### config.mk
export PLATFORM = ihp-sg13g2
export DESIGN_NAME = als_responder_flat
export DESIGN_NICKNAME = d
export VERILOG_FILES = /design/src/rtl/als_pkg.sv /design/src/rtl/als_responder_if.sv /design/src/rtl/als_sync_edge.sv /design/src/rtl/als_responder.sv /design/src/flat_wrapper.sv
export SDC_FILE = /design/constraint.sdc
export NUM_CORES = 1
export LEC_CHECK = 0
export BUFFER_PORTS_ARGS = -buffer_cell sg13g2_buf_2
export CORE_MARGIN = 24
export CORE_UTILIZATION = 51
export DETAILED_ROUTE_END_ITERATION = 12
export MAX_ROUTING_LAYER = Metal4
export PLACE_DENSITY = 0.8
export SYNTH_ARGS = -nofsm -noshare
export SYNTH_HDL_FRONTEND = slang
export SYNTH_SLANG_ARGS = --single-unit
### constraint.sdc
create_clock -name clk -period 1 [get_ports clk]
set_clock_uncertainty 0.2 [all_clocks]
set_input_delay 0.1 -clock clk [delete_from_list [all_inputs] [get_ports clk]]
set_output_delay 0.1 -clock clk [all_outputs]
set_load 0.02 [all_outputs]
### src/rtl/als_pkg.sv
// als_pkg: shared constants, FSM state type and frame-bit helper
// for the ambient-light sensor responder model.
package als_pkg;

  localparam int ALS_FRAME_SLOTS = 16;
  localparam int ALS_LEAD_ZEROS  = 3;
  localparam int ALS_DATA_BITS   = 8;

  typedef enum logic [1:0] {
    ST_IDLE  = 2'd0,
    ST_SHIFT = 2'd1,
    ST_DONE  = 2'd2
  } als_state_t;

  // Bit carried in a given slot: leading zeros, data MSB first,
  // then trailing zeros.
  function automatic logic als_slot_bit(
    input logic [ALS_DATA_BITS-1:0] d,
    input logic [3:0]               s
  );
    int   k;
    logic [2:0] idx;
    k = int'(s) - ALS_LEAD_ZEROS;
    if (k < 0 || k >= ALS_DATA_BITS) begin
      return 1'b0;
    end
    idx = 3'(ALS_DATA_BITS - 1 - k);
    return d[idx];
  endfunction

endpackage

### src/rtl/als_responder_if.sv
// als_responder_if: serial sensor bus (ncs, scl, sda).
// master = reader side, slave = responder side.
interface als_responder_if;
  logic ncs;
  logic scl;
  logic sda;

  modport master (
    output ncs,
    output scl,
    input  sda
  );

  modport slave (
    input  ncs,
    input  scl,
    output sda
  );
endinterface

### src/rtl/als_sync_edge.sv
// als_sync_edge: STAGES-deep synchronizer plus delay flop.
// Ports: clk, rst, i_d -> o_lvl (synced), o_rise, o_fall.
module als_sync_edge #(
  parameter int   STAGES  = 2,
  parameter logic RST_VAL = 1'b0
) (
  input  logic clk,
  input  logic rst,
  input  logic i_d,
  output logic o_lvl,
  output logic o_rise,
  output logic o_fall
);

  logic [STAGES-1:0] r_sync;
  logic              r_dly;

  always_ff @(posedge clk) begin
    if (rst) begin
      r_sync <= {STAGES{RST_VAL}};
      r_dly  <= RST_VAL;
    end else begin
      r_sync <= {r_sync[STAGES-2:0], i_d};
      r_dly  <= r_sync[STAGES-1];
    end
  end

  assign o_lvl  = r_sync[STAGES-1];
  assign o_rise =  r_sync[STAGES-1] & ~r_dly;
  assign o_fall = ~r_sync[STAGES-1] &  r_dly;

endmodule

### src/rtl/als_responder.sv
// als_responder: ambient-light sensor target model; shifts a
// 16-slot frame (3 zeros, value MSB first, 5 zeros) on bus.sda.
// Ports: clk, rst (sync, high), bus (slave), value, busy,
// frame_done; err/err_cnt only with ALS_RESP_ERR_EN.
module als_responder
  import als_pkg::*;
#(
  parameter int SYNC_STAGES = 2
) (
  input  logic       clk,
  input  logic       rst,
  als_responder_if.slave bus,
  input  logic [7:0] value,
  output logic       busy,
`ifdef ALS_RESP_ERR_EN
  output logic       frame_done,
  output logic       err,
  output logic [7:0] err_cnt
`else
  output logic       frame_done
`endif
);

  logic w_ncs_lvl;
  logic w_cs_rise;
  logic w_cs_fall;
  logic w_scl_fall_raw;
  logic w_scl_fall;

  als_sync_edge #(
    .STAGES  (SYNC_STAGES),
    .RST_VAL (1'b1)
  ) u_ncs (
    .clk    (clk),
    .rst    (rst),
    .i_d    (bus.ncs),
    .o_lvl  (w_ncs_lvl),
    .o_rise (w_cs_rise),
    .o_fall (w_cs_fall)
  );

  als_sync_edge #(
    .STAGES  (SYNC_STAGES),
    .RST_VAL (1'b0)
  ) u_scl (
    .clk    (clk),
    .rst    (rst),
    .i_d    (bus.scl),
    .o_lvl  (),
    .o_rise (),
    .o_fall (w_scl_fall_raw)
  );

  assign w_scl_fall = w_scl_fall_raw & ~w_ncs_lvl;

  als_state_t r_state, w_state_nxt;
  logic [3:0] r_slot,  w_slot_nxt;
  logic [7:0] r_shreg, w_shreg_nxt;
  logic       r_sda,   w_sda_nxt;
  logic       r_fd,    w_fd_nxt;
`ifdef ALS_RESP_ERR_EN
  logic       r_err,   w_err_nxt;
  logic [7:0] r_err_cnt;
`endif

  localparam logic [3:0] LAST_SLOT = 4'(ALS_FRAME_SLOTS - 1);

  always_ff @(posedge clk) begin
    if (rst) begin
      r_state <= ST_IDLE;
      r_slot  <= '0;
      r_shreg <= '0;
      r_sda   <= 1'b0;
      r_fd    <= 1'b0;
    end else begin
      r_state <= w_state_nxt;
      r_slot  <= w_slot_nxt;
      r_shreg <= w_shreg_nxt;
      r_sda   <= w_sda_nxt;
      r_fd    <= w_fd_nxt;
    end
  end

  // sda is registered from the next slot so it is stable
  // throughout each scl high phase.
  always_comb begin
    w_state_nxt = r_state;
    w_slot_nxt  = r_slot;
    w_shreg_nxt = r_shreg;
    w_sda_nxt   = 1'b0;
    w_fd_nxt    = 1'b0;
`ifdef ALS_RESP_ERR_EN
    w_err_nxt   = 1'b0;
`endif
    unique case (r_state)
      ST_IDLE: begin
        if (w_cs_fall) begin
          w_state_nxt = ST_SHIFT;
          w_shreg_nxt = value;
          w_slot_nxt  = '0;
          w_sda_nxt   = als_slot_bit(value, 4'd0);
        end
      end
      ST_SHIFT: begin
        w_sda_nxt = als_slot_bit(r_shreg, r_slot);
        if (w_cs_rise) begin
          w_state_nxt = ST_IDLE;
          w_sda_nxt   = 1'b0;
`ifdef ALS_RESP_ERR_EN
          w_err_nxt   = 1'b1;
`endif
        end else if (w_scl_fall) begin
          if (r_slot == LAST_SLOT) begin
            w_state_nxt = ST_DONE;
            w_fd_nxt    = 1'b1;
            w_sda_nxt   = 1'b0;
          end else begin
            w_slot_nxt = r_slot + 4'd1;
            w_sda_nxt  = als_slot_bit(r_shreg, r_slot + 4'd1);
          end
        end
      end
      ST_DONE: begin
        if (w_cs_rise) begin
          w_state_nxt = ST_IDLE;
        end
      end
      default: begin
        w_state_nxt = ST_IDLE;
      end
    endcase
  end

`ifdef ALS_RESP_ERR_EN
  always_ff @(posedge clk) begin
    if (rst) begin
      r_err     <= 1'b0;
      r_err_cnt <= '0;
    end else begin
      r_err <= w_err_nxt;
      if (w_err_nxt && r_err_cnt != 8'hFF) begin
        r_err_cnt <= r_err_cnt + 8'd1;
      end
    end
  end

  assign err     = r_err;
  assign err_cnt = r_err_cnt;
`endif

  assign bus.sda    = r_sda;
  assign busy       = (r_state != ST_IDLE);
  assign frame_done = r_fd;

endmodule

### src/flat_wrapper.sv
// flat-port wrapper written by rule: the top's interface ports become plain ports
module als_responder_flat import als_pkg::*;
#(
  parameter int SYNC_STAGES = 2
)
  (clk, rst, value, busy, frame_done, bus_ncs, bus_scl, bus_sda);
  als_responder_if bus_i ();
  input  logic clk;
  input  logic rst;
  input  logic [7:0] value;
  output logic busy;
  output logic frame_done;
  input wire logic [$bits(bus_i.ncs)-1:0] bus_ncs;
  input wire logic [$bits(bus_i.scl)-1:0] bus_scl;
  output wire logic [$bits(bus_i.sda)-1:0] bus_sda;
  assign bus_i.ncs = bus_ncs;
  assign bus_i.scl = bus_scl;
  assign bus_sda = bus_i.sda;
  als_responder #(.SYNC_STAGES(SYNC_STAGES)) u_core (.clk(clk), .rst(rst), .bus(bus_i), .value(value), .busy(busy), .frame_done(frame_done));
endmodule
### After elaboration in Yosys (flattened, before gate mapping)

Index checks and enable logic that the tools add are counted.

* register bits: 22
* bits in latches: 0
* RAM bits: 0
* bits in read-only memories: 0
* input port bits: 12
* output and inout port bits: 3
* logic and storage cells: 78
* memories kept: 0

* $add $sub $neg: 5
* $mul: 0
* div/mod/pow operators: 0
* $lt $le $gt $ge: 6
* eq/ne operators: 10
* shift operators: 0
* muxes and demuxes: 29
* bitwise gates (word level): 9
* reductions and logical operators: 10

Operator list (number)
* two-way mux 1 bit: 16
* two-way mux 4 bit: 4
* >= comparator 5 bit (second input constant): 2
* less-than comparator 5 x 1 -> 1 bit (second input constant): 2
* two-way mux 2 bit: 5
* subtractor 4 x 2 -> 5 bit (second input constant): 2
* less-than comparator 3 x 4 -> 1 bit (second input constant): 2
* != test 2 bit (second input constant): 4
* one-hot mux 4 bit (2 select lines): 1
* binary-select mux 1 bit (select 3 bit): 2
* != test 3 x 2 -> 1 bit (second input constant): 2
* one-hot mux 2 bit (3 select lines): 1
* subtractor 1 x 3 -> 3 bit (first input constant): 2
* inverter 1 bit: 5
* AND reduction 5 bit: 1
* adder 4 x 1 -> 4 bit (second input constant): 1
* bitwise AND 1 bit: 4
* == test 4 bit (second input constant): 1
* AND reduction 4 bit: 1
* nonzero test 2 bit: 2
* OR reduction 4 bit: 1
* OR reduction 3 bit: 1
* == test 2 x 1 -> 1 bit (second input constant): 1
* == test 2 bit (second input constant): 1
* other kinds (4): 5

### Logic depth before layout (Yosys ltp)

Gate-level depths: netlist of the first run.

* word-level depth: 12
* mapped depth: 6
* depth with buffers taken out: 5

### By module

From an unflattened synthesis of the first run, not the netlist that was laid out.

* cells, all modules: 124
* area total of the unflattened synthesis: 2139.2 sq um

By module, submodules not included
* als_responder: instances 1, cells each 106, area an instance 1729.1 sq um, sequential area each 783.8 sq um
* als_sync_edge (u_core.u_scl): instances 1, cells each 9, area an instance 210.5 sq um, sequential area each 147.0 sq um
* als_sync_edge (u_core.u_ncs): instances 1, cells each 9, area an instance 199.6 sq um, sequential area each 147.0 sq um

### Worst setup path before layout of the first run

No wires, ideal clock.

* kind: reg-to-reg
* start: register u_core.r_state[0]
* end: register u_core.r_slot[0]
* library setup time: 124 ps
* arrival: 744 ps
* data required time: 676 ps
* path slack: -68 ps
* cell stages (with the launch flop): 7
* buffers on the path: 1
* clock period less this slack: 1068 ps
* cell sequence: dfrbpq_1 > or2_1 > nor2_1 > buf_4 > nor3_1 > a21oi_1 > nor2_1

* cells in the longest elaborated chain, start to end: 3
* elaborated cells on any way between the ends: 9
* classes of those cells: eq/ne (5); mux (1); reduce/logical (3)

Ends and longest elaborated chain
* start: declaration: RTL line als_responder.sv:56 `als_state_t r_state, w_state_nxt;`
* start signal: assignment: RTL line als_responder.sv:76 `r_state <= w_state_nxt;`
* == test 2 x 1 -> 1 bit / logical NOT 2 bit (equally long branches)
* != test 2 x 1 -> 1 bit (no source line) (tied with other cells)
* AND reduction 5 bit (no source line)
* end signal: assignment: RTL line als_responder.sv:77 `r_slot <= w_slot_nxt;`
* end: declaration: RTL line als_responder.sv:57 `logic [3:0] r_slot, w_slot_nxt;`

Several ways; a longest one is shown, not always the timed one.
A chain may end at the register's enable or synchronous reset.

### Worst setup path in the final report of the first run

* start: register u_core.r_slot[2]
* end: register u_core.r_slot[2]

* cells in the longest elaborated chain, start to end: 5
* elaborated cells on any way between the ends: 8
* classes of those cells: add/sub (1); eq/ne (2); mux (4); reduce/logical (1)

Ends and longest elaborated chain
* adder 4 x 1 -> 4 bit: RTL line als_responder.sv:118 `w_slot_nxt = r_slot + 4'd1;`
* two-way mux 4 bit: RTL line als_responder.sv:113 `if (r_slot == LAST_SLOT) begin`
* two-way mux 4 bit: RTL line als_responder.sv:112 `end else if (w_scl_fall) begin`
* two-way mux 4 bit: RTL line als_responder.sv:106 `if (w_cs_rise) begin`
* one-hot mux 4 bit (2 select lines): RTL line als_responder.sv:95 `unique case (r_state)`

Several ways; a longest one is shown, not always the timed one. The select of a mux whose other input is x is not followed.

==> results by stage, run 1 <==
Route:
- The count of vias placed by the detailed router is around 1200.
- The count of nets left with antenna violations once routing finished came out at 0.
- The routed wire length per instance is 22.54 µm.
- The first TritonRoute pass finished after 4 iterations.
- Using the TritonRoute via totals, the vias-per-cell ratio works out to ~5.6.
- The initial DRC count is ~110.
- The number of remaining DRC errors is 0.
- The amount of wire on Metal4 after detailed routing is 276 µm.
- The amount of wire on Metal3 after detailed routing is approximately 1900 µm.
- The total wire length after detailed routing is between 5000 and 6000 µm.
- The total routed wire length on the Metal2 layer is 2864 µm.

Placement:
- The congestion estimate from routability-driven global placement came to 0.5854.
- The placed wire-length estimate after detailed placement is 3056 µm.
- Before CTS, the worst setup slack after placement is -0.1232 ns.
- In this run, placement finished with an instance count of 190.
- The area of placed instances is around 2500 µm².
- The number of buffers added on ports is 14.

Die:
- The die height is ~110 µm.
- In this run the count of I/O pins placed on the die edge is 15.
- The horizontal extent of the die is between 100 and 150 µm.
- The initial utilization of the core area, before any placement, comes to 0.5432.
- The initialized floorplan defines 16 standard-cell rows.
- For this floorplan the total number of well-tap instances is 0.
- The floorplan step defined a die boundary enclosing approximately 13000 µm².
- After floorplanning, the core was sized to cover between 3000 and 4000 µm².

Layout:
- For this run, the post-layout net count is approximately 230.
- The fraction of final layout cells sized beyond drive strength 1 is 0.3423.
- Summing all non-filler instances in the final layout gives an area of around 3100 µm².
- After the flow finishes, the layout carries non-filler instances totaling 222.
- For this run, the share of the core covered by cells in the final layout is 0.8102.
- The number of antenna repair diodes is 0.
- Relative to the synthesized area, the layout overhead comes to 49.14%.

Synth:
- By area the synthesized netlist is led by dfrbpq_1 51%, a21oi_1 6.9%, nand2_1 6.9%.
- The netlist uses 23 different library cells.
- The fraction of post-synthesis cell area in the top cell type by area is 0.5139.
- The instance count of the mapped netlist is around 130.
- The Yosys warning count is 1.
- The cell area that synthesis handed to floorplanning was roughly 2100 µm².
- The count of state elements after synthesis is 22.
- The share of the Yosys chip area taken by registers is 0.5139.
- The mean instance size in the synthesized netlist is between 15 and 20 µm².
- By count the netlist is led by 22 x dfrbpq_1, 20 x nand2_1, 16 x a21oi_1.
- For this run, the leading register cell type out of synthesis is dfrbpq_1.
- The most numerous cell in the Yosys netlist is dfrbpq_1.
- The library cell occupying the most area in the post-synthesis netlist is dfrbpq_1.

Setup path:
- The worst register-to-register path begins at u_core.r_slot[2].
- The timing startpoint of the critical path is u_core.r_slot[2].
- Measured in cells, the most critical reg-to-reg path has a length of 5.
- At the worst endpoint, the arrival time is between 1 and 1.5 ns.
- The required arrival time at the worst endpoint is about 0.9 ns.
- The worst setup path is launched from a flip-flop.
- The setup slack of the worst register-to-register path is -0.13 ns.
- The kind of capture point of the worst setup path is a flip-flop.
- The worst setup path is of the reg -> reg kind.
- The worst register-to-register path ends at u_core.r_slot[2].
- Along the worst path, the maximum fanout reaches 5.

Power and ir drop:
- The worst supply voltage drop on vdd is around 8.5 mV.
- The analysis attributes to cell leakage a power of between 70 and 80 nW.
- Dividing total power by cell area gives a power density of 536.1 nW/µm².

Timing:
- The max-slew violation count was 0.
- Setup repair after global routing could not meet its margin everywhere.
- Of the available clock period, the critical path in the final layout requires 1.129.
- Measured against its own limit, the worst slew margin works out to 0.9236.
- Setup violations remaining at the end of the flow were counted as 17.
- For this run, the top clock speed supported by timing is just under 900 MHz.
- The worst path in the final design needs a cycle of 1.129 ns, including I/O delays and setup.
- The final hold violation count was 0.
- For the pin with the worst max-slew slack, the measured transition is roughly 0.19 ns.
- In the post-route analysis, the smallest setup slack over all paths is -0.1293 ns.
- The number of max-fanout violations in the final report was 0.

Min path:
- Counting instances, the worst hold path has a depth of 1.
- The path with the worst hold slack has its endpoint at u_core.u_scl.r_sync[1].
- The kind of path behind the tightest hold check is reg -> reg.
- The start point of the worst hold path is u_core.u_scl.r_sync[0].

Clock network:
- The TritonCTS sink count is 22.
- TritonCTS built the clock tree.
- Clock-pin slew was measured on the worst setup and hold paths at approximately 0.080 ns.
- The deepest level of the CTS H-tree is 2.
- The maximum count of clock buffers along a single path is 2.
- The number of buffers created by CTS is 5.
- At the later pin of the worst-skew pair, clock insertion delay measures around 0.21 ns.
- The clock root buffer is buf_2.

GRT:
- The initial antenna violation count was 0.
- The total routing resource utilization after global routing is 0.07709.
- The residual overflow from global routing is 0.
- The pin count of the biggest net entering global routing is 9.
- The via count of the first global-routing pass is between 1000 and 1500.
- The first-pass GRT wire length is about 7500 µm.

Flow run:
- Max-cap violations in this run came to 0.

Outcome:
- The flow ran to the end, but the final reports show violations.
- The final reports fail on setup timing.
metrics by stage:
stage                     power, mW  hold WS [ns]  setup TNS [ns]
after floorplan               1.273     -0.009872       -0.006839
after global placement        1.304       0.04813         -0.2604
after detailed placement      1.308       0.04993         -0.8228
after CTS                     1.660       0.06820         -0.7076
after global routing          1.733       0.07703          -2.141
final                         1.677       0.06588          -1.363
power by group:
part | switching (mW) | internal (mW)
clock | 0.205 | 0.117
combinational | 0.0679 | 0.0825
sequential | 0.0107 | 1.19
total | 0.284 | 1.39
state kept, by name, indices dropped and copies added, names as in the netlist:
| name | cells |
|---|---|
| u_core.r_slot | 4 |
| u_core.u_ncs.r_sync | 2 |
| u_core.r_state | 2 |
| u_core.frame_done | 1 |
| u_core.r_shreg | 8 |
| u_core.u_scl.r_dly | 1 |
| u_core.u_ncs.r_dly | 1 |
| u_core.u_scl.r_sync | 2 |
| u_core.bus.sda | 1 |
cell type report:
class                   count  area [µm²]
clock buffers               6       52.62
clock inverters             2       10.89
fillers                   139       733.0
inverters                   4       21.77
multi-input cells          99        1078
flip-flops and latches     22        1089
tie cells                  22       159.7
repair buffers             67       716.7
metal layers:
| layer | vias to the layer above | track usage | part of all wire |
|---|---|---|---|
| Metal1 | 617 | - | - |
| Metal2 | 564 | 0.1538 | 0.57 |
| Metal3 | 59 | 0.07741 | 0.37 |
| Metal4 | 0 | 0 | 0.055 |
| Metal5 | - | - | 0 |
cell families (layout without fill, tap and decap cells):
| logic type | Yosys count | count (layout) | synth area share |
|---|---|---|---|
| AO/OA/AOI/OAI | 25 | 25 | 0.1098 |
| buffers and inverters | 11 | 79 | 0.05450 |
| multiplexers | 4 | 4 | 0.03460 |
| other | 1 | 22 | 0.003460 |
| flip-flops | 22 | 22 | 0.5139 |
| AND/OR/NAND/NOR | 70 | 70 | 0.2837 |
critical path, cell delays in order, from the launching register on:
cell and delay (ns):
dfrbpq_2 0.23, nand4_1 0.15, and4_2 0.17, nor2_2 0.08, nor2_1 0.06, nor3_2 0.10
worst max-delay path by stage:
stage	cells past startpoint	endpoint
after detailed placement	5	u_core.r_slot[2]
after global routing	5	u_core.r_slot[0]
after CTS	5	u_core.r_slot[1]
after floorplan	6	u_core.r_slot[0]
after global placement	4	u_core.r_slot[2]
final	5	u_core.r_slot[2]
what timing repair did:
action                                  CTS  global route
endpoints found under the setup margin   17            17
resized for setup                        30            21
setup buffers                             7             6
hold endpoints to repair                 18             0
hold buffers                             12             0
pin swaps                                20            21
placed cells by master, fill, tap and decap left out:
cell type | netlist | routed
dfrbpq_2 | 0 | 6
buf_2 | 1 | 23
a21oi_2 | 0 | 9
nand4_1 | 2 | 2
and4_2 | 1 | 1
buf_1 | 3 | 32
nand2b_2 | 0 | 2
nor2b_2 | 0 | 1
nor2_2 | 1 | 5
buf_4 | 1 | 1
or2_1 | 6 | 4
inv_1 | 4 | 6
o21ai_1 | 7 | 7
nor3_2 | 0 | 6
tiehi | 1 | 22
buf_8 | 2 | 5
dlygate4sd3_1 | 0 | 12
dfrbpq_1 | 22 | 16
or3_1 | 1 | 1
nor2b_1 | 8 | 7
nand2_1 | 20 | 5
a21oi_1 | 16 | 7
nand2b_1 | 4 | 2
nand3_1 | 5 | 5
a22oi_1 | 2 | 2
and2_1 | 1 | 1
nor3_1 | 10 | 4
nor2_1 | 11 | 7
mux2_1 | 4 | 4
nand2_2 | 0 | 15
or2_2 | 0 | 2
Note: power is estimated with default switching activity, not from simulation.
==> run 2: changes to the inputs <==
- CORE_UTILIZATION: 51 -> 53
- CTS_BUF_LIST: default -> sg13g2_buf_8
- PLACE_DENSITY: 0.8 -> 0.83
- SETUP_SLACK_MARGIN: default -> 0.15
==> results by stage, run 2 (same netlist as run 1, synthesis figures left out) <==
Timing:
- Setup repair after global routing missed its margin: yes (unchanged).
- The upper clock frequency limit came to 847.9 MHz (was 885.5 MHz).
- The number of max-fanout violations in the final report came to 0 (unchanged).
- The final critical-path required period is 1.179 ns (was 1.129 ns).
- The setup violation total in the final timing report is 17 (unchanged).
- The max-slew violation count is 0 (unchanged).
- The final hold violation count is 5 (was 0).
- The worst hold slack across all endpoints is -0.04805 ns (was 0.06588 ns).
- The fraction of the cycle the final worst path needs is 1.179 (was 1.129).
- The worst slew slack as a fraction of its limit came to 0.8981 (was 0.9236).
- The slew of the pin with the lowest slew margin is 0.2555 ns (was 0.1916 ns).
- The setup slack of the critical path after layout is -0.1795 ns (was -0.1293 ns).

Route:
- The count of vias placed by the detailed router is 1420 (was 1240).
- The total wire length after detailed routing is 6236 µm (was 5004 µm).
- The initial DRC count is 213 (was 114).
- The number of routed nets with antenna violations is 0 (unchanged).
- The routed wire length per instance came to 28.35 µm (was 22.54 µm).
- The number of remaining DRC errors came to 0 (unchanged).
- The number of iterations in the first detailed-routing pass is 4 (unchanged).
- The average via count per standard cell is 6.455 (was 5.586).

GRT:
- The Metal2 layer usage reported by global route is 0.1828 (was 0.1538).
- The global-route track usage on Metal4 is 0.01075 (was 0).
- The initial antenna violation count was 0 (unchanged).
- The first-pass GRT wire length was 8524 µm (was 7531 µm).
- The pin count of the biggest net entering global routing is 9 (unchanged).
- The residual overflow from global routing is 0 (unchanged).
- The highest-utilization routing layer at the global route stage is Metal2 (unchanged).
- The via count of the first global-routing pass was 1278 (was 1193).
- The Metal3 usage in global routing is 0.07273 (was 0.07741).
- The total routing resource utilization after global routing is 0.08726 (was 0.07709).

Clock network:
- The clock root buffer is buf_8 (was buf_2).
- The TritonCTS sink count was 22 (unchanged).
- The deepest level of the CTS H-tree is 2 (unchanged).
- The worst-skew pair later-pin latency is 0.14 ns (was 0.21 ns).
- The clock slew seen by the registers of the worst setup and hold paths is 0.03 ns (was 0.08 ns).
- The number of buffers created by CTS was 5 (unchanged).
- The maximum count of clock buffers along a single path came to 2 (unchanged).
- The clock tree from TritonCTS is built (unchanged).
- The number of buffers inserted by hold repair at cts was 10 (was 12).

Setup path:
- The largest stage delay on the critical path was 0.21 ns (was 0.23 ns).
- The largest driver fanout on the critical path is 5 (unchanged).
- The data arrival time of the worst path came to 1.00 ns (was 1.01 ns).
- The required arrival time at the worst endpoint is 0.82 ns (was 0.88 ns).
- The type of origin of the critical path is a flip-flop (unchanged).
- The type of the worst setup path is reg -> reg (unchanged).
- The cell at the slowest stage of the critical path was dfrbpq_2 (unchanged).
- Ordered cell list for the critical path: nand4_1 > and4_2 > buf_1 > nor3_2 > a21oi_2 > nor2_2 (was nand4_1 > and4_2 > nor2_2 > nor2_1 > nor3_2).
- The kind of capture point of the worst setup path was a flip-flop (unchanged).

Layout:
- The register area is 1090 µm² (was 1089 µm²).
- The register name with the most flops is u_core.r_shreg (unchanged).
- The post-synthesis to final-layout area growth is 53.20% (was 49.14%).
- The number of antenna repair diodes is 0 (unchanged).
- The core utilization of the finished layout came to 0.9013 (was 0.8102).
- Leading cell types in the layout, fill and taps excluded: 29 x buf_1, 22 x tiehi, 18 x nand2_2, 18 x buf_2, 15 x dfrbpq_1 (was 32 x buf_1, 23 x buf_2, 22 x tiehi, 16 x dfrbpq_1, 15 x nand2_2).
- The flip-flop count of the largest register, all copies and words added was 8 (unchanged).
- The leading cell type in the layout, fill and taps excluded is buf_1 (unchanged).
- The fraction of final layout cells sized beyond drive strength 1 is 0.3773 (was 0.3423).
- The multi-input gate area in the final layout is 1090 µm² (was 1078 µm²).
- Registers with the most flip-flops: u_core.r_shreg: 8 flops, u_core.r_slot: 4 flops (unchanged).
- The net count reported at finish is 231 (was 233).
- The number of filler instances in the final layout is 85 (was 139).

Die:
- The number of well taps is 0 (unchanged).
- The placeable core area was 3565 µm² (was 3861 µm²).
- The die height is 110.9 µm (was 112.1 µm).
- The initial core utilization was 0.5883 (was 0.5432).
- The number of placement rows is 15 (was 16).
- The I/O pin total is 15 (unchanged).
- The die area was 12300 µm² (was 12570 µm²).
- The horizontal extent of the die was 110.9 µm (was 112.1 µm).

Placement:
- The routability congestion estimate is 0.5793 (was 0.5854).
- The placed wire-length estimate after detailed placement came to 2961 µm (was 3056 µm).
- The worst slack at placement is -0.07727 ns (was -0.1232 ns).
- The number of buffers added on ports came to 14 (unchanged).

Outcome:
- Violated checks: hold timing, setup timing (was setup timing).
- Outcome: complete, but fails checks (unchanged).

Power and ir drop:
- The worst supply voltage drop on vdd is 6.301 mV (was 8.495 mV).
- The power after layout is 1.988 mW (was 1.677 mW).
- The static leakage power is 56.63 nW (was 72.00 nW).
- The power per cell area is 618.8 nW/µm² (was 536.1 nW/µm²).

Min path:
- The kind of path behind the tightest hold check is in -> reg (was reg -> reg).

Flow run:
- The number of violations of the max-capacitance limit came to 0 (unchanged).
-- run 2: cell types whose count changed in the layout (fill, tap and decap cells not counted), sizes merged --
cell | previous run | this run
dlygate4sd3 | 12 | 10
buf | 61 | 60
inv | 6 | 7
-- run 2: cell type report --
type,count,area share
clock buffers,5,0.03670
clock inverters,3,0.005082
inverters,4,0.006776
multi-input cells,99,0.3394
flip-flops and latches,22,0.3394
tie cells,22,0.04969
repair buffers,65,0.2230
-- run 2: metal layers --
metal   routed length [µm]  share of wire  vias up
Metal4                1102           0.18        0
Metal5                   0              0        -
Metal2                2889           0.46      656
Metal3                2244           0.36      147
Metal1                   -              -      617
-- run 2: worst paths after layout --
| path | from | endpoint | slack [ns] | depth (start not counted) |
|---|---|---|---|---|
| hold / removal | rst | u_core.r_slot[1] | -0.05 | 2 |
| hold reg to reg | u_core.u_scl.r_sync[0] | u_core.u_scl.r_sync[1] | 0.10 | 1 |
| setup / recovery | u_core.r_slot[2] | u_core.r_slot[0] | -0.18 | 6 |
| setup reg to reg | u_core.r_slot[2] | u_core.r_slot[0] | -0.18 | 6 |
-- run 2: critical path, delay by kind of cell, from the launching register on --
family,cells,cell delay (ns)
and+or+nand+nor,4,0.51
DFF,1,0.21
buffers and inverters,1,0.09
AOI/OAI and AO/OA,1,0.06
-- run 2: metrics by stage --
step	instance area, µm²	cells	setup TNS (ns)
global route	3213	220	-2.744
finish	3213	220	-1.863
floorplan	2348	154	0
detailed placement	2595	186	-0.5956
global placement	2595	186	-0.2174
CTS	3074	211	-0.5971
-- run 2: what timing repair did --
action	4_1_cts	5_1_grt
endpoints found under the setup margin	17	17
hold endpoints to repair	15	5
resized for setup	27	13
gates cloned	0	0
pin swaps	26	25
setup buffers	7	9
-- run 2: where the power goes --
part | total, mW | switching [mW] | internal, mW
clock network | 0.619 | 0.241 | 0.378
logic | 0.150 | 0.0746 | 0.0755
registers | 1.22 | 0.0128 | 1.21
==> run 3: changes to the inputs <==
- PLACE_DENSITY: 0.83 -> 0.82
- REMOVE_ABC_BUFFERS: default -> 1
- SYNTH_HIERARCHICAL: default -> 1
==> results by stage, run 3 <==
Outcome:
- Outcome: complete, but fails checks (unchanged).
- Violated checks: setup timing (was hold timing, setup timing).

Clock network:
- The TritonCTS sink count is 22 (unchanged).
- The deepest level of the CTS H-tree is 2 (unchanged).
- The number of buffers created by CTS is 5 (unchanged).
- The clock slew seen by the registers of the worst setup and hold paths is 0.03 ns (about the same).
- The maximum count of clock buffers along a single path is 2 (unchanged).
- The clock root buffer is buf_8 (unchanged).
- The clock tree from TritonCTS was built (unchanged).
- The worst-skew pair later-pin latency is 0.14 ns (about the same).

GRT:
- The residual overflow from global routing is 0 (unchanged).
- The initial antenna violation count is 0 (unchanged).
- The first-pass GRT wire length is 7502 µm (was 8524 µm).
- The pin count of the biggest net entering global routing came to 9 (unchanged).
- The total routing resource utilization after global routing was 0.07703 (was 0.08726).
- The via count of the first global-routing pass is 1164 (was 1278).

Route:
- The total wire length after detailed routing is 4930 µm (was 6236 µm).
- The number of iterations in the first detailed-routing pass is 4 (unchanged).
- The average via count per standard cell is 5.410 (was 6.455).
- The routed wire length per instance is 22.72 µm (was 28.35 µm).
- The number of routed nets with antenna violations is 0 (unchanged).
- The count of vias placed by the detailed router is 1174 (was 1420).
- The initial DRC count is 90 (was 213).
- The number of remaining DRC errors is 0 (unchanged).

Synth:
- The mean instance size in the synthesized netlist is 17.29 µm² (was 15.77 µm²).
- The instance count of the mapped netlist was 123 (was 133).
- The synthesized area is 2126 µm² (was 2097 µm²).
- The Yosys warning count came to 6 (was 1).

Die:
- The initial core utilization was 0.5592 (was 0.5883).
- The I/O pin total was 15 (unchanged).
- The number of placement rows is 16 (was 15).
- The die height is 111.3 µm (was 110.9 µm).
- The placeable core area is 3803 µm² (was 3565 µm²).
- The horizontal extent of the die is 111.3 µm (was 110.9 µm).
- The die area is 12400 µm² (was 12300 µm²).
- The number of well taps is 0 (unchanged).

Layout:
- The fraction of final layout cells sized beyond drive strength 1 came to 0.3594 (was 0.3773).
- Leading cell types in the layout, fill and taps excluded: 33 x buf_1, 22 x tiehi, 20 x buf_2, 18 x dfrbpq_1, 14 x a21oi_2 (was 29 x buf_1, 22 x tiehi, 18 x nand2_2, 18 x buf_2, 15 x dfrbpq_1).
- The register name with the most flops is u_core/r_shreg (was u_core.r_shreg).
- The net count reported at finish is 229 (was 231).
- The number of antenna repair diodes was 0 (unchanged).
- Registers with the most flip-flops: u_core/r_shreg: 8 flops, u_core/r_slot: 4 flops (was u_core.r_shreg: 8 flops, u_core.r_slot: 4 flops).
- The post-synthesis to final-layout area growth is 54.95% (was 53.20%).
- The design area is 3295 µm² (was 3213 µm²).
- The flip-flop count of the largest register, all copies and words added was 8 (unchanged).
- The leading cell type in the layout, fill and taps excluded is buf_1 (unchanged).

Timing:
- The final critical-path required period was 1.224 ns (was 1.179 ns).
- The setup slack of the critical path after layout came to -0.2240 ns (was -0.1795 ns).
- Setup repair after global routing missed its margin: yes (unchanged).
- The fraction of the cycle the final worst path needs is 1.224 (was 1.179).
- The total negative slack for setup checks is -1.805 ns (was -1.863 ns).
- The slew of the pin with the lowest slew margin is 0.1923 ns (was 0.2555 ns).
- The final hold violation count was 0 (was 5).
- The worst hold slack across all endpoints came to 0.02097 ns (was -0.04805 ns).
- The number of max-fanout violations in the final report is 0 (unchanged).
- The setup violation total in the final timing report is 16 (was 17).
- The worst slew slack as a fraction of its limit is 0.9233 (was 0.8981).
- The upper clock frequency limit is 817.0 MHz (was 847.9 MHz).
- The max-slew violation count is 0 (unchanged).

Setup path:
- The origin of the critical flop-to-flop path was u_core/u_scl/r_dly (was u_core.r_slot[2]).
- The setup slack of the worst register-to-register path is -0.22 ns (was -0.18 ns).
- The required arrival time at the worst endpoint is 0.81 ns (was 0.82 ns).
- The data arrival time of the worst path was 1.04 ns (was 1.00 ns).
- The kind of capture point of the worst setup path is a flip-flop (unchanged).
- The type of the worst setup path is reg -> reg (unchanged).
- The largest driver fanout on the critical path is 3 (was 5).
- The count of cells along the worst register-to-register path was 5 (was 6).
- The endpoint of the worst-slack reg-to-reg timing path is u_core/r_slot[2] (was u_core.r_slot[0]).
- The type of origin of the critical path is a flip-flop (unchanged).

Power and ir drop:
- The worst supply voltage drop on vdd came to 7.411 mV (was 6.301 mV).
- The static leakage power is 64.95 nW (was 56.63 nW).
- The share of total power in the clock network is 0.304 (was 0.311).
- The power per cell area is 596.6 nW/µm² (was 618.8 nW/µm²).
- The switching power as a share of total power is 0.1521 (was 0.1650).
- The part of the total power dissipated in sequential elements is 0.619 (was 0.613).
- The design internal power is 1.667 mW (was 1.660 mW).
- The power spent charging and discharging nets is 0.2990 mW (was 0.3282 mW).
- The power after layout is 1.966 mW (was 1.988 mW).
- The combinational share of power came to 0.077 (was 0.076).

Placement:
- The routability congestion estimate is 0.5839 (was 0.5793).
- The worst slack at placement is -0.2036 ns (was -0.07727 ns).
- The number of buffers added on ports was 14 (unchanged).
- The placed wire-length estimate after detailed placement is 3025 µm (was 2961 µm).
- The area of placed instances is 2613 µm² (was 2595 µm²).

Min path:
- The cell depth of the worst hold path came to 3 (was 2).
- The kind of path behind the tightest hold check is in -> reg (unchanged).
- The endpoint of the worst hold path is u_core/r_slot[1] (was u_core.r_slot[1]).
- The start point of the worst hold path is rst (unchanged).

Flow run:
- The number of violations of the max-capacitance limit came to 0 (unchanged).
-- run 3: critical path, stage by stage, from the launching register on --
cell and delay [ns]:
dfrbpq_1 0.17, nor2b_2 0.11, nand2b_2 0.07, nor3_2 0.18, nand4_1 0.24, a21oi_2 0.12
-- run 3: per-stage QoR --
stage | util | cells
3_5_place_dp | 0.6870 | 186
5_1_grt | 0.8664 | 217
2_1_floorplan | - | 138
4_1_cts | 0.8278 | 213
6_report | 0.8664 | 217
3_3_place_gp | 0.6870 | 186
-- run 3: worst max-delay path by stage --
stage                       start                 to  cells past startpoint  slack, ns
6_report       u_core/u_scl/r_dly   u_core/r_slot[2]                      5      -0.22
5_1_grt          u_core/r_slot[1]   u_core/r_slot[0]                      7      -0.29
4_1_cts         u_core/r_state[1]   u_core/r_slot[2]                      5      -0.12
3_5_place_dp     u_core/r_slot[1]   u_core/r_slot[2]                      5      -0.20
3_3_place_gp     u_core/r_slot[1]  u_core/r_state[0]                      5      -0.13
2_1_floorplan    u_core/r_slot[0]     u_core/bus.sda                      5      -0.19
-- run 3: timing repair --
action | CTS | global route
gates resized for setup | 33 | 22
hold endpoints to repair | 12 | 0
hold buffers | 11 | 0
pin swaps | 15 | 11
setup endpoints to repair | 17 | 17
setup buffers | 9 | 4
-- run 3: cell type report --
type                    instances  area, µm²
multi-input cells              91       1114
clock inverters                 2      10.89
tie cells                      22      159.7
inverters                       3      18.14
repair buffers                 72      789.3
clock buffers                   5      117.9
fillers                       105      508.0
flip-flops and latches         22       1085
-- run 3: power by group through the flow --
| stage | Combinational [mW] | Clock (mW) | Sequential [mW] |
|---|---|---|---|
| after global routing | 0.163 | 0.644 | 1.22 |
| after detailed placement | 0.0911 | 0 | 1.22 |
| final | 0.151 | 0.598 | 1.22 |
| after global placement | 0.0879 | 0 | 1.22 |
| after floorplan | 0.0437 | 0 | 1.22 |
| after CTS | 0.137 | 0.607 | 1.22 |
-- run 3: routing by layer --
| layer | vias up | global-route usage | wire length [µm] |
|---|---|---|---|
| Metal1 | 611 | - | - |
| Metal2 | 505 | 0.1585 | 2768 |
| Metal3 | 58 | 0.06986 | 1736 |
| Metal4 | 0 | 0.005013 | 425 |
| Metal5 | - | - | 0 |
